**config.mk**
```make
export PLATFORM = ihp-sg13g2
export DESIGN_NAME = s713_state_shell
export DESIGN_NICKNAME = d
export VERILOG_FILES = /design/src/rtl/s713_state_shell.sv
export SDC_FILE = /design/constraint.sdc
export NUM_CORES = 1
export LEC_CHECK = 0
export BUFFER_PORTS_ARGS = -buffer_cell sg13g2_buf_2
export CORE_MARGIN = 22
export CORE_UTILIZATION = 49
export CTS_CLUSTER_DIAMETER = 60
export DETAILED_ROUTE_END_ITERATION = 16
export PLACE_DENSITY = 0.87
export SKIP_CTS_REPAIR_TIMING = 1
export SYNTH_ARGS = -nofsm -noshare
export SYNTH_HDL_FRONTEND = slang
export SYNTH_SLANG_ARGS = --single-unit
```
**constraint.sdc**
```tcl
create_clock -name clk -period 1 [get_ports clk]
set_clock_uncertainty 0.05 [all_clocks]
set_input_delay 0 -clock clk [delete_from_list [all_inputs] [get_ports clk]]
set_output_delay 0 -clock clk [all_outputs]
set_load 0.02 [all_outputs]
```
**src/rtl/s713_state_shell.sv**
```systemverilog
// rtl/s713_state_shell.sv - s713 state register shell with RUN/SHIFT/CAPTURE command FSM
// Optional S713_STATE_SHELL_MISR_EN adds a primary-output MISR (po in, misr_sig out).
module s713_state_shell #(
    parameter int NFF  = 19,
    parameter int CNTW = 16
`ifdef S713_STATE_SHELL_MISR_EN
    ,
    parameter int NPO  = 23
`endif
) (
    input  logic            clk,
    input  logic            rst_n,
    input  logic            cmd_valid,
    output logic            cmd_ready,
    input  logic [1:0]      cmd_op,
    input  logic [CNTW-1:0] cmd_count,
    input  logic            scan_in,
    output logic            scan_out,
    output logic [NFF-1:0]  state_q,
    input  logic [NFF-1:0]  nxt_state,
`ifdef S713_STATE_SHELL_MISR_EN
    input  logic [NPO-1:0]  po,
    output logic [NPO-1:0]  misr_sig,
`endif
    output logic            busy,
    output logic            done
);

    localparam logic [1:0] OP_NOP     = 2'b00;
    localparam logic [1:0] OP_RUN     = 2'b01;
    localparam logic [1:0] OP_SHIFT   = 2'b10;
    localparam logic [1:0] OP_CAPTURE = 2'b11;

    typedef enum logic [1:0] {
        S_IDLE,
        S_RUN,
        S_SHIFT,
        S_FIN
    } fsm_t;

    fsm_t            fsm, fsm_d;
    logic [CNTW-1:0] cnt, cnt_d;
    logic [NFF-1:0]  st_d;
    logic            last;

`ifdef S713_STATE_SHELL_MISR_EN
    logic [NPO-1:0]  misr_d;
`endif

    always_ff @(posedge clk) begin
        if (!rst_n) begin
            fsm      <= S_IDLE;
            cnt      <= '0;
            state_q  <= '0;
`ifdef S713_STATE_SHELL_MISR_EN
            misr_sig <= '0;
`endif
        end else begin
            fsm      <= fsm_d;
            cnt      <= cnt_d;
            state_q  <= st_d;
`ifdef S713_STATE_SHELL_MISR_EN
            misr_sig <= misr_d;
`endif
        end
    end

    // Outputs decode only registered state, so no input reaches an output combinationally.
    assign cmd_ready = (fsm == S_IDLE);
    assign busy      = (fsm == S_RUN) || (fsm == S_SHIFT);
    assign done      = (fsm == S_FIN);
    assign scan_out  = state_q[NFF-1];
    assign last      = (cnt <= CNTW'(1));

    always_comb begin
        fsm_d  = fsm;
        cnt_d  = cnt;
        st_d   = state_q;
`ifdef S713_STATE_SHELL_MISR_EN
        misr_d = misr_sig;
`endif
        case (fsm)
            S_IDLE: begin
                if (cmd_valid) begin
                    case (cmd_op)
                        OP_RUN, OP_SHIFT: begin
`ifdef S713_STATE_SHELL_MISR_EN
                            if (cmd_op == OP_RUN) misr_d = '0;
`endif
                            if (cmd_count == '0) begin
                                fsm_d = S_FIN;
                            end else begin
                                cnt_d = cmd_count;
                                fsm_d = (cmd_op == OP_RUN) ? S_RUN : S_SHIFT;
                            end
                        end
                        OP_CAPTURE: begin
                            st_d  = nxt_state;
                            fsm_d = S_FIN;
                        end
                        OP_NOP: begin
                            fsm_d = S_IDLE;
                        end
                        default: begin
                            fsm_d = S_IDLE;
                        end
                    endcase
                end
            end
            S_RUN: begin
                st_d  = nxt_state;
                cnt_d = cnt - CNTW'(1);
`ifdef S713_STATE_SHELL_MISR_EN
                misr_d = {misr_sig[NPO-2:0], misr_sig[NPO-1] ^ misr_sig[4]} ^ po;
`endif
                if (last) fsm_d = S_FIN;
            end
            S_SHIFT: begin
                st_d  = {state_q[NFF-2:0], scan_in};
                cnt_d = cnt - CNTW'(1);
                if (last) fsm_d = S_FIN;
            end
            S_FIN: begin
                fsm_d = S_IDLE;
            end
            default: begin
                fsm_d = S_IDLE;
            end
        endcase
    end

endmodule

```
* Word-level counts from Yosys, hierarchy flattened *
Cells that the tools add are included.

word-level totals
  register bits after elaboration = 37
  output and inout bits = 23

operators by class
  add/subtract/negate cells = 1
  magnitude comparators = 1
  eq/ne operators = 11
  mux-type cells = 13
  reductions and logical operators = 11

operator list
  cell                     number
  $pmux W19 S3             1
  $mux W16                 3
  $mux W19                 2
  $pmux W16 S2             1
  $le A16 B1 Y1 const B    1
  $logic_not A16 Y1        1
  $sub A16 B1 Y16 const B  1
  $pmux W2 S3              2
  $eq A2 B2 Y1 const B     4
  $mux W2                  4
  $ne A2 B1 Y1 const B     3
  $eq A2 B1 Y1 const B     2
  $logic_not A2 Y1         2
  $ne A2 B2 Y1 const B     2
  $reduce_and A4 Y1        1
  $reduce_or A2 Y1         2
  $reduce_and A3 Y1        1
  $reduce_bool A3 Y1       1
  $reduce_and A2 Y1        1
  $reduce_bool A2 Y1       1
  $logic_or A1 B1 Y1       1

* Logic depth before layout (Yosys ltp) *
Gate-level depths: netlist of run 1.

  depth in word-level cells = 6
  mapped depth = 9
  mapped depth without buffers = 7

* Worst setup path before layout of run 1 *
Ideal clock, no wire load.

  path type = flip-flop to flip-flop
  from = register cnt[0]
  to = register cnt[12]
  library setup time = 0.124 ns
  arrival = 0.935 ns
  data required time = 0.826 ns
  path slack = -0.109 ns
  cell stages (with the launch flop) = 7
  path buffers = 1
  cells stage by stage = dfrbpq_1 buf_16 nor4_2 nand4_1 or3_1 nand3_1 o21ai_1

between the ends
  cells in the longest elaborated chain, start to end = 2

ends and longest elaborated chain
  element                 line      text
  from (decl)             42        logic [CNTW-1:0] cnt, cnt_d;
  from (signal assigned)  60        cnt <= cnt_d;
  $sub A16 B1 Y16         112, 120
  $pmux W16 S2            82        case (fsm)

No other way between the ends.
A chain may end at the register's enable or synchronous reset.

* Final worst setup path of run 1 *
  from = register fsm[0]
  to = register state_q[15]

between the ends
  cells in the longest elaborated chain, start to end = 3
  elaborated cells on any way between the ends = 8
  those cells by class = eq/ne (4); mux (1); reduce/logical (3)

ends and longest elaborated chain
  element                                                     line  text
  from (decl)                                                 41    fsm_t fsm, fsm_d;
  from (signal assigned)                                      59    fsm <= fsm_d;
  $eq A2 B1 Y1, or another cell as far along                  82
  $reduce_bool A3 Y1 (no line), or another cell as far along  --
  $reduce_and A3 Y1 (no line)                                 --
  to (signal assigned)                                        61    state_q <= st_d;
  to (decl)                                                   19    output logic [NFF-1:0] state_q,

Parallel ways exist; a longest one is shown, timed or not.

==> flow_summary.toml, run 1 <==
[placed_design]
dp_hpwl_um = 8030
portBuffers = 63
place.gp.congestion = 0.532

[worst_setup_path]
critPathMaxFanout = 8
critical_path_buf_inv_count = 4
critPathSlowestCell = "dfrbpq_2"
r2r-end = "state_q[15]"
end_kind = "flip-flop"
rrSetupSlack_ns = -0.14
ff2ff_path_depth = 9
cp.arrival_ns = 1.19
path_class = "flip-flop to flip-flop"
critPathLaunchType = "flip-flop"
cp.required_ns = 1.06
r2r-start = "fsm[0]"
cp_slowest_stage_delay_ns = 0.22
cpLargestDelayFamily = "buffers and inverters"
cp_cell_sequence = "or2_1, inv_4, buf_2, a21oi_2, buf_8, buf_16, nand3_1, o21ai_1, nor2_1"

[timing]
finalCritPeriodShare_pct = 114
rsz0062_at_grt = "yes"
drv_fanout = 0
setup_viol = 37
relSlewSlack_pct = 91.2
fmax_ghz = 0.880
finalWorstSetupSlack_ns = -0.136
tightest_slew_ns = 0.220
slew_violations = 0
hold_violations = 0
min_period_ns = 1.14

[route]
drt_wl_total_um = 10800
vias_per_cell = 5.61
num_vias = 2714
avgRoutedWirePerCell_um = 22.4
ant_nets = 0
drt_iter0_markers = 159
drc = 0
drtPass1Iterations = 4

[synth]
ys_types = 37
synthTopCellsByCount = "nand2_1 (51), o21ai_1 (48), dfrbpq_1 (37)"
ys.warnings.count = 1
synth_xor_area_share_pct = 0.349
synth-main-ff-cell = "dfrbpq_1"
synthMuxAreaShare_pct = 0.873
synth_area_mm2 = 0.00416
synth.top_cell.area_share_pct = 43.6
synth_comb_area_leader = "simple AND/OR/NAND/NOR gates"
yosys_register_bits = 37
synth_compound_area_share_pct = 14.5
yosysSeqAreaShare_pct = 43.6
synth_top_area_cell = "dfrbpq_1"
synthTopCellsByArea = "dfrbpq_1 (44%), o21ai_1 (10%), nand2_1 (8.9%)"
yosys.area_share.simple_pct = 34.5
syn_avg_cell_area_um2 = 14.4
syn_inst = 288
synth.most_common_cell = "nand2_1"

[power]
total_power_mw = 4.70
ir_drop_v = 0.00821
powerDensity_mw_per_mm2 = 769
leakage_nw = 184

[cts]
insertion_delay_ns = 0.23
cts-root-buf = "buf_4"
cts_buffers = 9
htree_levels = 3
numClockSinks = 37
cts_max_path_buffers = 2
clk_pin_slew_ns = 0.04
cts_tree = "done"

[worst_hold_path]
min_path_type = "input port to flip-flop"
holdPathStages = 5
min_from = "nxt_state[3]"
holdPathEnd = "state_q[3]"

[die]
initial_core_util_pct = 50.0
ios = 64
die_h_um = 136
tap_cells = 0
core_mm2 = 0.00832
num_rows = 24
die_x_um = 136
dieArea_mm2 = 0.0185

[layout]
finish.utilization_pct = 73.4
antenna_cells = 0
final_nets = 520
drive_gt1_share_pct = 28.5
syn_to_final_growth_pct = 46.9

[status]
outcome = "finished with violations"
violations = "setup timing"

[global_routing]
grtUsageTotal_pct = 7.48
grt_pass1_vias = 2504
antenna_found_initial = 0
grt-ovfl-total = 0
grt_pass1_wl_um = 15100
grt_max_degree = 9

[flow_run]
timing.max_cap.violations = 0
==> power by group <==
group | total [mW] | internal (mW) | switching (mW)
combinational | 1.53 | 0.731 | 0.798
clock | 0.755 | 0.384 | 0.371
sequential | 2.41 | 2.31 | 0.106
total | 4.70 | 3.42 | 1.27
==> cell usage in the layout, fill, tap and decap left out, types with 4 or more instances in the layout <==
cell type,Yosys,routed
nand3_1,28,28
tiehi,1,37
buf_4,3,14
nand2_2,1,6
nor4_1,8,8
dfrbpq_2,0,5
a21oi_1,12,11
buf_1,9,61
nor2_1,31,29
dlygate4sd3_1,0,5
nand2b_1,4,4
dfrbpq_1,37,32
or4_1,4,4
o21ai_1,48,48
a22oi_1,4,4
buf_8,1,9
inv_1,3,6
nand2_1,51,46
nor3_2,2,4
nand4_1,4,4
buf_2,3,82
or3_1,4,4
==> metal layers <==
layer	share of wire [%]	GRT usage [%]	routed length, um
Metal5	0.38	0	41
Metal4	6.4	0.0788	692
Metal3	39	10.3	4180
Metal2	55	21.0	5930
==> worst register-to-register path, stage by stage, from the launching register on <==
cell,delay [ns]
dfrbpq_2,0.22
or2_1,0.12
inv_4,0.04
buf_2,0.08
a21oi_2,0.11
buf_8,0.13
buf_16,0.08
nand3_1,0.07
o21ai_1,0.06
nor2_1,0.05
==> through the flow <==
| step | cell area [um2] | hold WS (ns) | setup TNS [ns] | setup WS [ns] | cells |
|---|---|---|---|---|---|
| global placement | 5520 | 0.166 | -1.86 | -0.104 | 452 |
| CTS | 5690 | -0.0661 | -3.34 | -0.136 | 468 |
| floorplan | 4480 | 0.0548 | -0.111 | -0.0554 | 324 |
| finish | 6110 | 0.0000694 | -3.66 | -0.136 | 484 |
| detailed placement | 5520 | 0.182 | -2.89 | -0.127 | 452 |
| global route | 6110 | 0.000588 | -5.61 | -0.189 | 484 |
==> area by class of cell <==
cell class	count	area (um2)
Inverter	6	45.4
Multi-Input combinational cell	227	2140
Clock inverter	3	16.3
Tie cell	37	269
Fill cell	385	2210
Sequential cell	37	1820
Timing Repair Buffer	161	1660
Clock buffer	13	160
==> worst max-delay path by stage <==
stage	startpoint	to	slack (ns)	cells past startpoint
6_report	fsm[0]	state_q[15]	-0.14	9
4_1_cts	fsm[0]	cnt[7]	-0.14	7
3_3_place_gp	cmd_count[8]	cnt[9]	-0.10	9
2_1_floorplan	fsm[1]	cnt[12]	-0.06	7
5_1_grt	cnt[5]	cnt[9]	-0.19	7
3_5_place_dp	cmd_count[11]	cnt[4]	-0.13	7
==> flip-flops by register name (all words and copies together) (netlist names) <==
signal	cells
cnt	16
fsm	2
state_q	19
==> cells by family after synthesis <==
group,after synthesis
compound gates,65
xor+xnor,1
simple gates,159
mux,2
buf+inv,23
other cells,1
flops,37
No activity file was read; power rests on OpenSTA's default activity.
==> inputs of run 2 (changes only) <==
Settings changed: REMOVE_ABC_BUFFERS from default to 1.
==> flow_summary.toml, run 2 (synthesized netlist as in run 1, its figures left out) <==
[route]
drt_wl_total_um = 10900
num_vias = 2686
avgRoutedWirePerCell_um = 22.6
vias_per_cell = 5.54
drc = 0
drt_iter0_markers = 196
drtPass1Iterations = 5
ant_nets = 0

[timing]
setup_viol = 36
finalWorstSetupSlack_ns = -0.182
tightest_slew_ns = 0.206
setup_tns_ns = -3.47
finalCritPeriodShare_pct = 118
hold_violations = 1
min_period_ns = 1.18
relSlewSlack_pct = 91.8
fmax_ghz = 0.846
rsz0062_at_grt = "yes"
drv_fanout = 0
holdWs_ns = -0.000697
slew_violations = 0

[worst_setup_path]
end_kind = "flip-flop"
critPathSlowestCell = "dfrbpq_2"
cp_cell_sequence = "nor4_2, buf_2, nand2_2, buf_1, or4_1, nand4_1, o21ai_1"
critPathMaxFanout = 3
critPathLaunchType = "flip-flop"
cp.required_ns = 1.06
cp.arrival_ns = 1.25
cp_slowest_stage_delay_ns = 0.20
path_class = "flip-flop to flip-flop"

[power]
ir_drop_v = 0.00584
p_int_mw = 3.46
p_seq_share_pct = 51.3
leakage_nw = 180
swShare_pct = 27.0
powerDensity_mw_per_mm2 = 757
total_power_mw = 4.73
power_frac_clock_pct = 14.4
power_switching_mw = 1.28
p_comb_share_pct = 34.2

[cts]
numClockSinks = 37
cts-root-buf = "buf_4"
insertion_delay_ns = 0.23
clk_pin_slew_ns = 0.04
htree_levels = 3
cts_tree = "done"
cts_buffers = 9
cts_max_path_buffers = 2

[status]
violations = "hold timing, setup timing"
outcome = "finished with violations"

[global_routing]
grt-ovfl-total = 0
grt_max_degree = 9
grt_pass1_wl_um = 14600
grt_pass1_vias = 2465
grtUsageTotal_pct = 7.19
antenna_found_initial = 0

[die]
num_rows = 24
die_x_um = 136
die_h_um = 136
core_mm2 = 0.00832
ios = 64
initial_core_util_pct = 50.0
dieArea_mm2 = 0.0185
tap_cells = 0

[layout]
largest_reg_flops = 19
drive_gt1_share_pct = 30.1
fillerInstances = 372
layout_common_cells = "buf_2 (74), buf_1 (60), o21ai_1 (48)"
antenna_cells = 0
finish.utilization_pct = 75.2
syn_to_final_growth_pct = 50.5
final_common_cell = "buf_2"
final_nets = 525
regMostFlops = "state_q"
reg.largest.list = "state_q (19), cnt (16), fsm (2)"

[flow_run]
timing.max_cap.violations = 0

[placed_design]
place.gp.congestion = 0.515
portBuffers = 63
dp_hpwl_um = 8020

[worst_hold_path]
min_path_type = "input port to flip-flop"
[run 2: per-layer routing]
metal   routed length [um]  vias up  global-route usage [%]
Metal5                   0        -                       0
Metal4                 607        0                   0.263
Metal3                4530       91                    11.0
Metal2                5810     1197                    18.5
Metal1                   -     1398                       -
[run 2: worst max-delay path, delay by kind of cell (launching register included)]
kind	cells	cell delay [ns]
and+or+nand+nor	4	0.54
buffers and inverters	2	0.24
DFF	1	0.20
AOI/OAI and AO/OA	1	0.04
[run 2: final timing paths]
path / from / endpoint / slack [ns] / depth (start not counted)
max: cnt[7] / cnt[15] / -0.18 / 7
min: nxt_state[4] / state_q[4] / -0.0007 / 5
max reg2reg: cnt[7] / cnt[15] / -0.18 / 7
min reg2reg: cnt[12] / cnt[12] / 0.27 / 2
[run 2: layout make-up]
class | instances | area [um2] | area share [%]
clock inverter | 3 | 16.3 | 0.261
inverter | 6 | 47.2 | 0.754
sequential | 37 | 1830 | 29.2
clock buffer | 9 | 131 | 2.09
multi-input combinational | 227 | 2180 | 34.9
tie | 37 | 269 | 4.29
timing repair buffer | 166 | 1790 | 28.5
[run 2: power by group through the flow]
| stage | clock [mW] | combinational (mW) | sequential (mW) |
|---|---|---|---|
| after global placement | 0 | 1.20 | 2.42 |
| after detailed placement | 0 | 1.23 | 2.43 |
| after global routing | 0.764 | 1.74 | 2.45 |
| after CTS | 0.708 | 1.24 | 2.41 |
| final | 0.684 | 1.62 | 2.43 |
| after floorplan | 0 | 0.593 | 2.50 |
[run 2: metrics by stage]
stage | std cells | hold slack (ns) | instance area [um2] | setup slack (ns)
floorplan | 307 | 0.0549 | 4210 | -0.788
global placement | 453 | 0.171 | 5460 | -0.122
detailed placement | 453 | 0.167 | 5460 | -0.148
CTS | 465 | -0.0832 | 5600 | -0.147
global route | 485 | 0.00461 | 6260 | -0.241
finish | 485 | -0.000697 | 6260 | -0.182
==> inputs of run 3 (changes only) <==
Settings changed: ABC_AREA from default to 1, CORE_UTILIZATION 49 to 50, CTS_BUF_LIST from default to sg13g2_buf_8, PLACE_DENSITY 0.87 to 0.88.
==> flow_summary.toml, run 3 <==
[status]
outcome = "finished with violations"
violations = "hold timing, setup timing"

[cts]
htree_levels = 3
numClockSinks = 37
cts-root-buf = "buf_8"
cts_buffers = 9
cts_tree = "done"
clk_pin_slew_ns = 0.03
insertion_delay_ns = 0.17
cts_max_path_buffers = 2

[layout]
layout_common_cells = "buf_2 (74), buf_1 (61), a21oi_1 (52)"
instances_no_fill = 511
reg.largest.list = "state_q (19), cnt (16), fsm (2)"
regMostFlops = "state_q"
drive_gt1_share_pct = 29.7
syn_to_final_growth_pct = 50.1
final_nets = 551
antenna_cells = 0
largest_reg_flops = 19
final_common_cell = "buf_2"

[worst_setup_path]
cp_cell_sequence = "buf_2, nor2b_2, nor2_2, o21ai_1, buf_2, nand2_2, buf_8, buf_8, a21oi_1, and2_1"
cp_slowest_stage_delay_ns = 0.19
end_kind = "flip-flop"
path_class = "flip-flop to flip-flop"
crit_start = "fsm[0]"
r2r-end = "cnt[8]"
cp.required_ns = 1.00
ff2ff_path_depth = 10
critPathLaunchType = "flip-flop"
rrSetupSlack_ns = -0.17
cp.arrival_ns = 1.17
critPathSlowestCell = "dfrbpq_2"
critPathMaxFanout = 4
crit_end = "cnt[8]"
r2r-start = "fsm[0]"

[timing]
rsz0062_at_grt = "yes"
slew_violations = 0
relSlewSlack_pct = 91.1
holdWs_ns = -0.00314
drv_fanout = 0
hold_violations = 2
fmax_ghz = 0.855
setup_viol = 37
min_period_ns = 1.17
finalCritPeriodShare_pct = 117
tightest_slew_ns = 0.223
finalWorstSetupSlack_ns = -0.170

[die]
num_rows = 24
core_mm2 = 0.00832
die_h_um = 136
tap_cells = 0
ios = 64
die_x_um = 136
initial_core_util_pct = 50.9
dieArea_mm2 = 0.0185

[synth]
synth_xor_area_share_pct = 1.72
syn_avg_cell_area_um2 = 13.1
synth.most_common_cell = "a21oi_1"
synthTopCellsByArea = "dfrbpq_1 (43%), a21oi_1 (13%), nand2_1 (8.9%)"
synth_compound_area_share_pct = 20.2
synth_top_area_cell = "dfrbpq_1"
synth_area_mm2 = 0.00423
synthMuxAreaShare_pct = 0
synth-main-ff-cell = "dfrbpq_1"
yosys.area_share.simple_pct = 28.0
ys_types = 27
synthTopCellsByCount = "a21oi_1 (60), nand2_1 (52), nor2_1 (39)"
yosysSeqAreaShare_pct = 42.8
synth.top_cell.area_share_pct = 42.8
synth_comb_area_leader = "simple AND/OR/NAND/NOR gates"
yosys_register_bits = 37
syn_inst = 324
ys.warnings.count = 1

[route]
drc = 0
vias_per_cell = 5.39
ant_nets = 0
metal2_length_um = 5700
wl_metal4_um = 532
drtPass1Iterations = 4
drt_iter0_markers = 168
drt_wl_total_um = 10600
top_layer = "Metal4"
wl_metal3_um = 4400
avgRoutedWirePerCell_um = 20.8
num_vias = 2755

[worst_hold_path]
min_path_type = "input port to flip-flop"

[global_routing]
grt_pass1_vias = 2672
grt_pass1_wl_um = 15500
grtUsageTotal_pct = 7.52
grt-ovfl-total = 0
antenna_found_initial = 0
grt_max_degree = 9

[placed_design]
place.gp.congestion = 0.555
place_inst = 481
dp_hpwl_um = 7870
portBuffers = 63
place_ws_ns = -0.173

[power]
leakage_nw = 177
ir_drop_v = 0.0228
powerDensity_mw_per_mm2 = 1570

[flow_run]
timing.max_cap.violations = 0
run 3: cell type report:
type / count / area, um2
flip-flops and latches: 37 / 1820
repair buffers: 157 / 1640
inverters: 24 / 151
multi-input cells: 244 / 2240
clock buffers: 9 / 212
tie cells: 37 / 269
clock inverters: 3 / 16.3
fillers: 360 / 1970
run 3: metal layers:
metal / track usage (%) / vias up
Metal5: 0 / -
Metal4: 0 / 0
Metal3: 11.8 / 87
Metal2: 19.2 / 1240
Metal1: - / 1428
run 3: logic make-up after synthesis:
logic type	count (synthesis)
xor+xnor	5
buf+inv	42
simple gates	146
flops	37
compound gates	93
other cells	1
run 3: per-stage QoR:
step | area (um2) | setup TNS, ns | power, mW | utilization (%) | hold slack [ns]
detailed placement | 5550 | -4.56 | 7.38 | 66.8 | 0.167
CTS | 5780 | -5.10 | 8.47 | 69.5 | -0.0141
global route | 6350 | -7.23 | 10.6 | 76.4 | 0.000377
global placement | 5550 | -2.23 | 7.20 | 66.8 | 0.160
floorplan | 4320 | -25.83 | 5.42 | - | 0.0358
finish | 6350 | -4.14 | 9.96 | 76.4 | -0.00314
run 3: power by group:
part           switching (mW)  internal, mW
clock                   0.396         0.668
sequential              0.281          2.88
combinational            2.91          2.82
total                    3.59          6.37
run 3: how the worst min path moves through the flow:
stage	from	endpoint	slack [ns]	cells after the start
after floorplan	rst_n	cnt[15]	0.04	2
after global placement	scan_in	state_q[0]	0.16	3
after detailed placement	rst_n	state_q[9]	0.17	3
after CTS	rst_n	state_q[9]	-0.01	3
after global routing	rst_n	state_q[9]	0.0004	3
final	rst_n	state_q[9]	-0.003	3
run 3: critical path, delay by kind of cell (launching register included):
kind / cells / cell delay, ns
buf+inv: 4 / 0.38
simple gates: 4 / 0.29
flops: 1 / 0.19
compound gates: 2 / 0.14
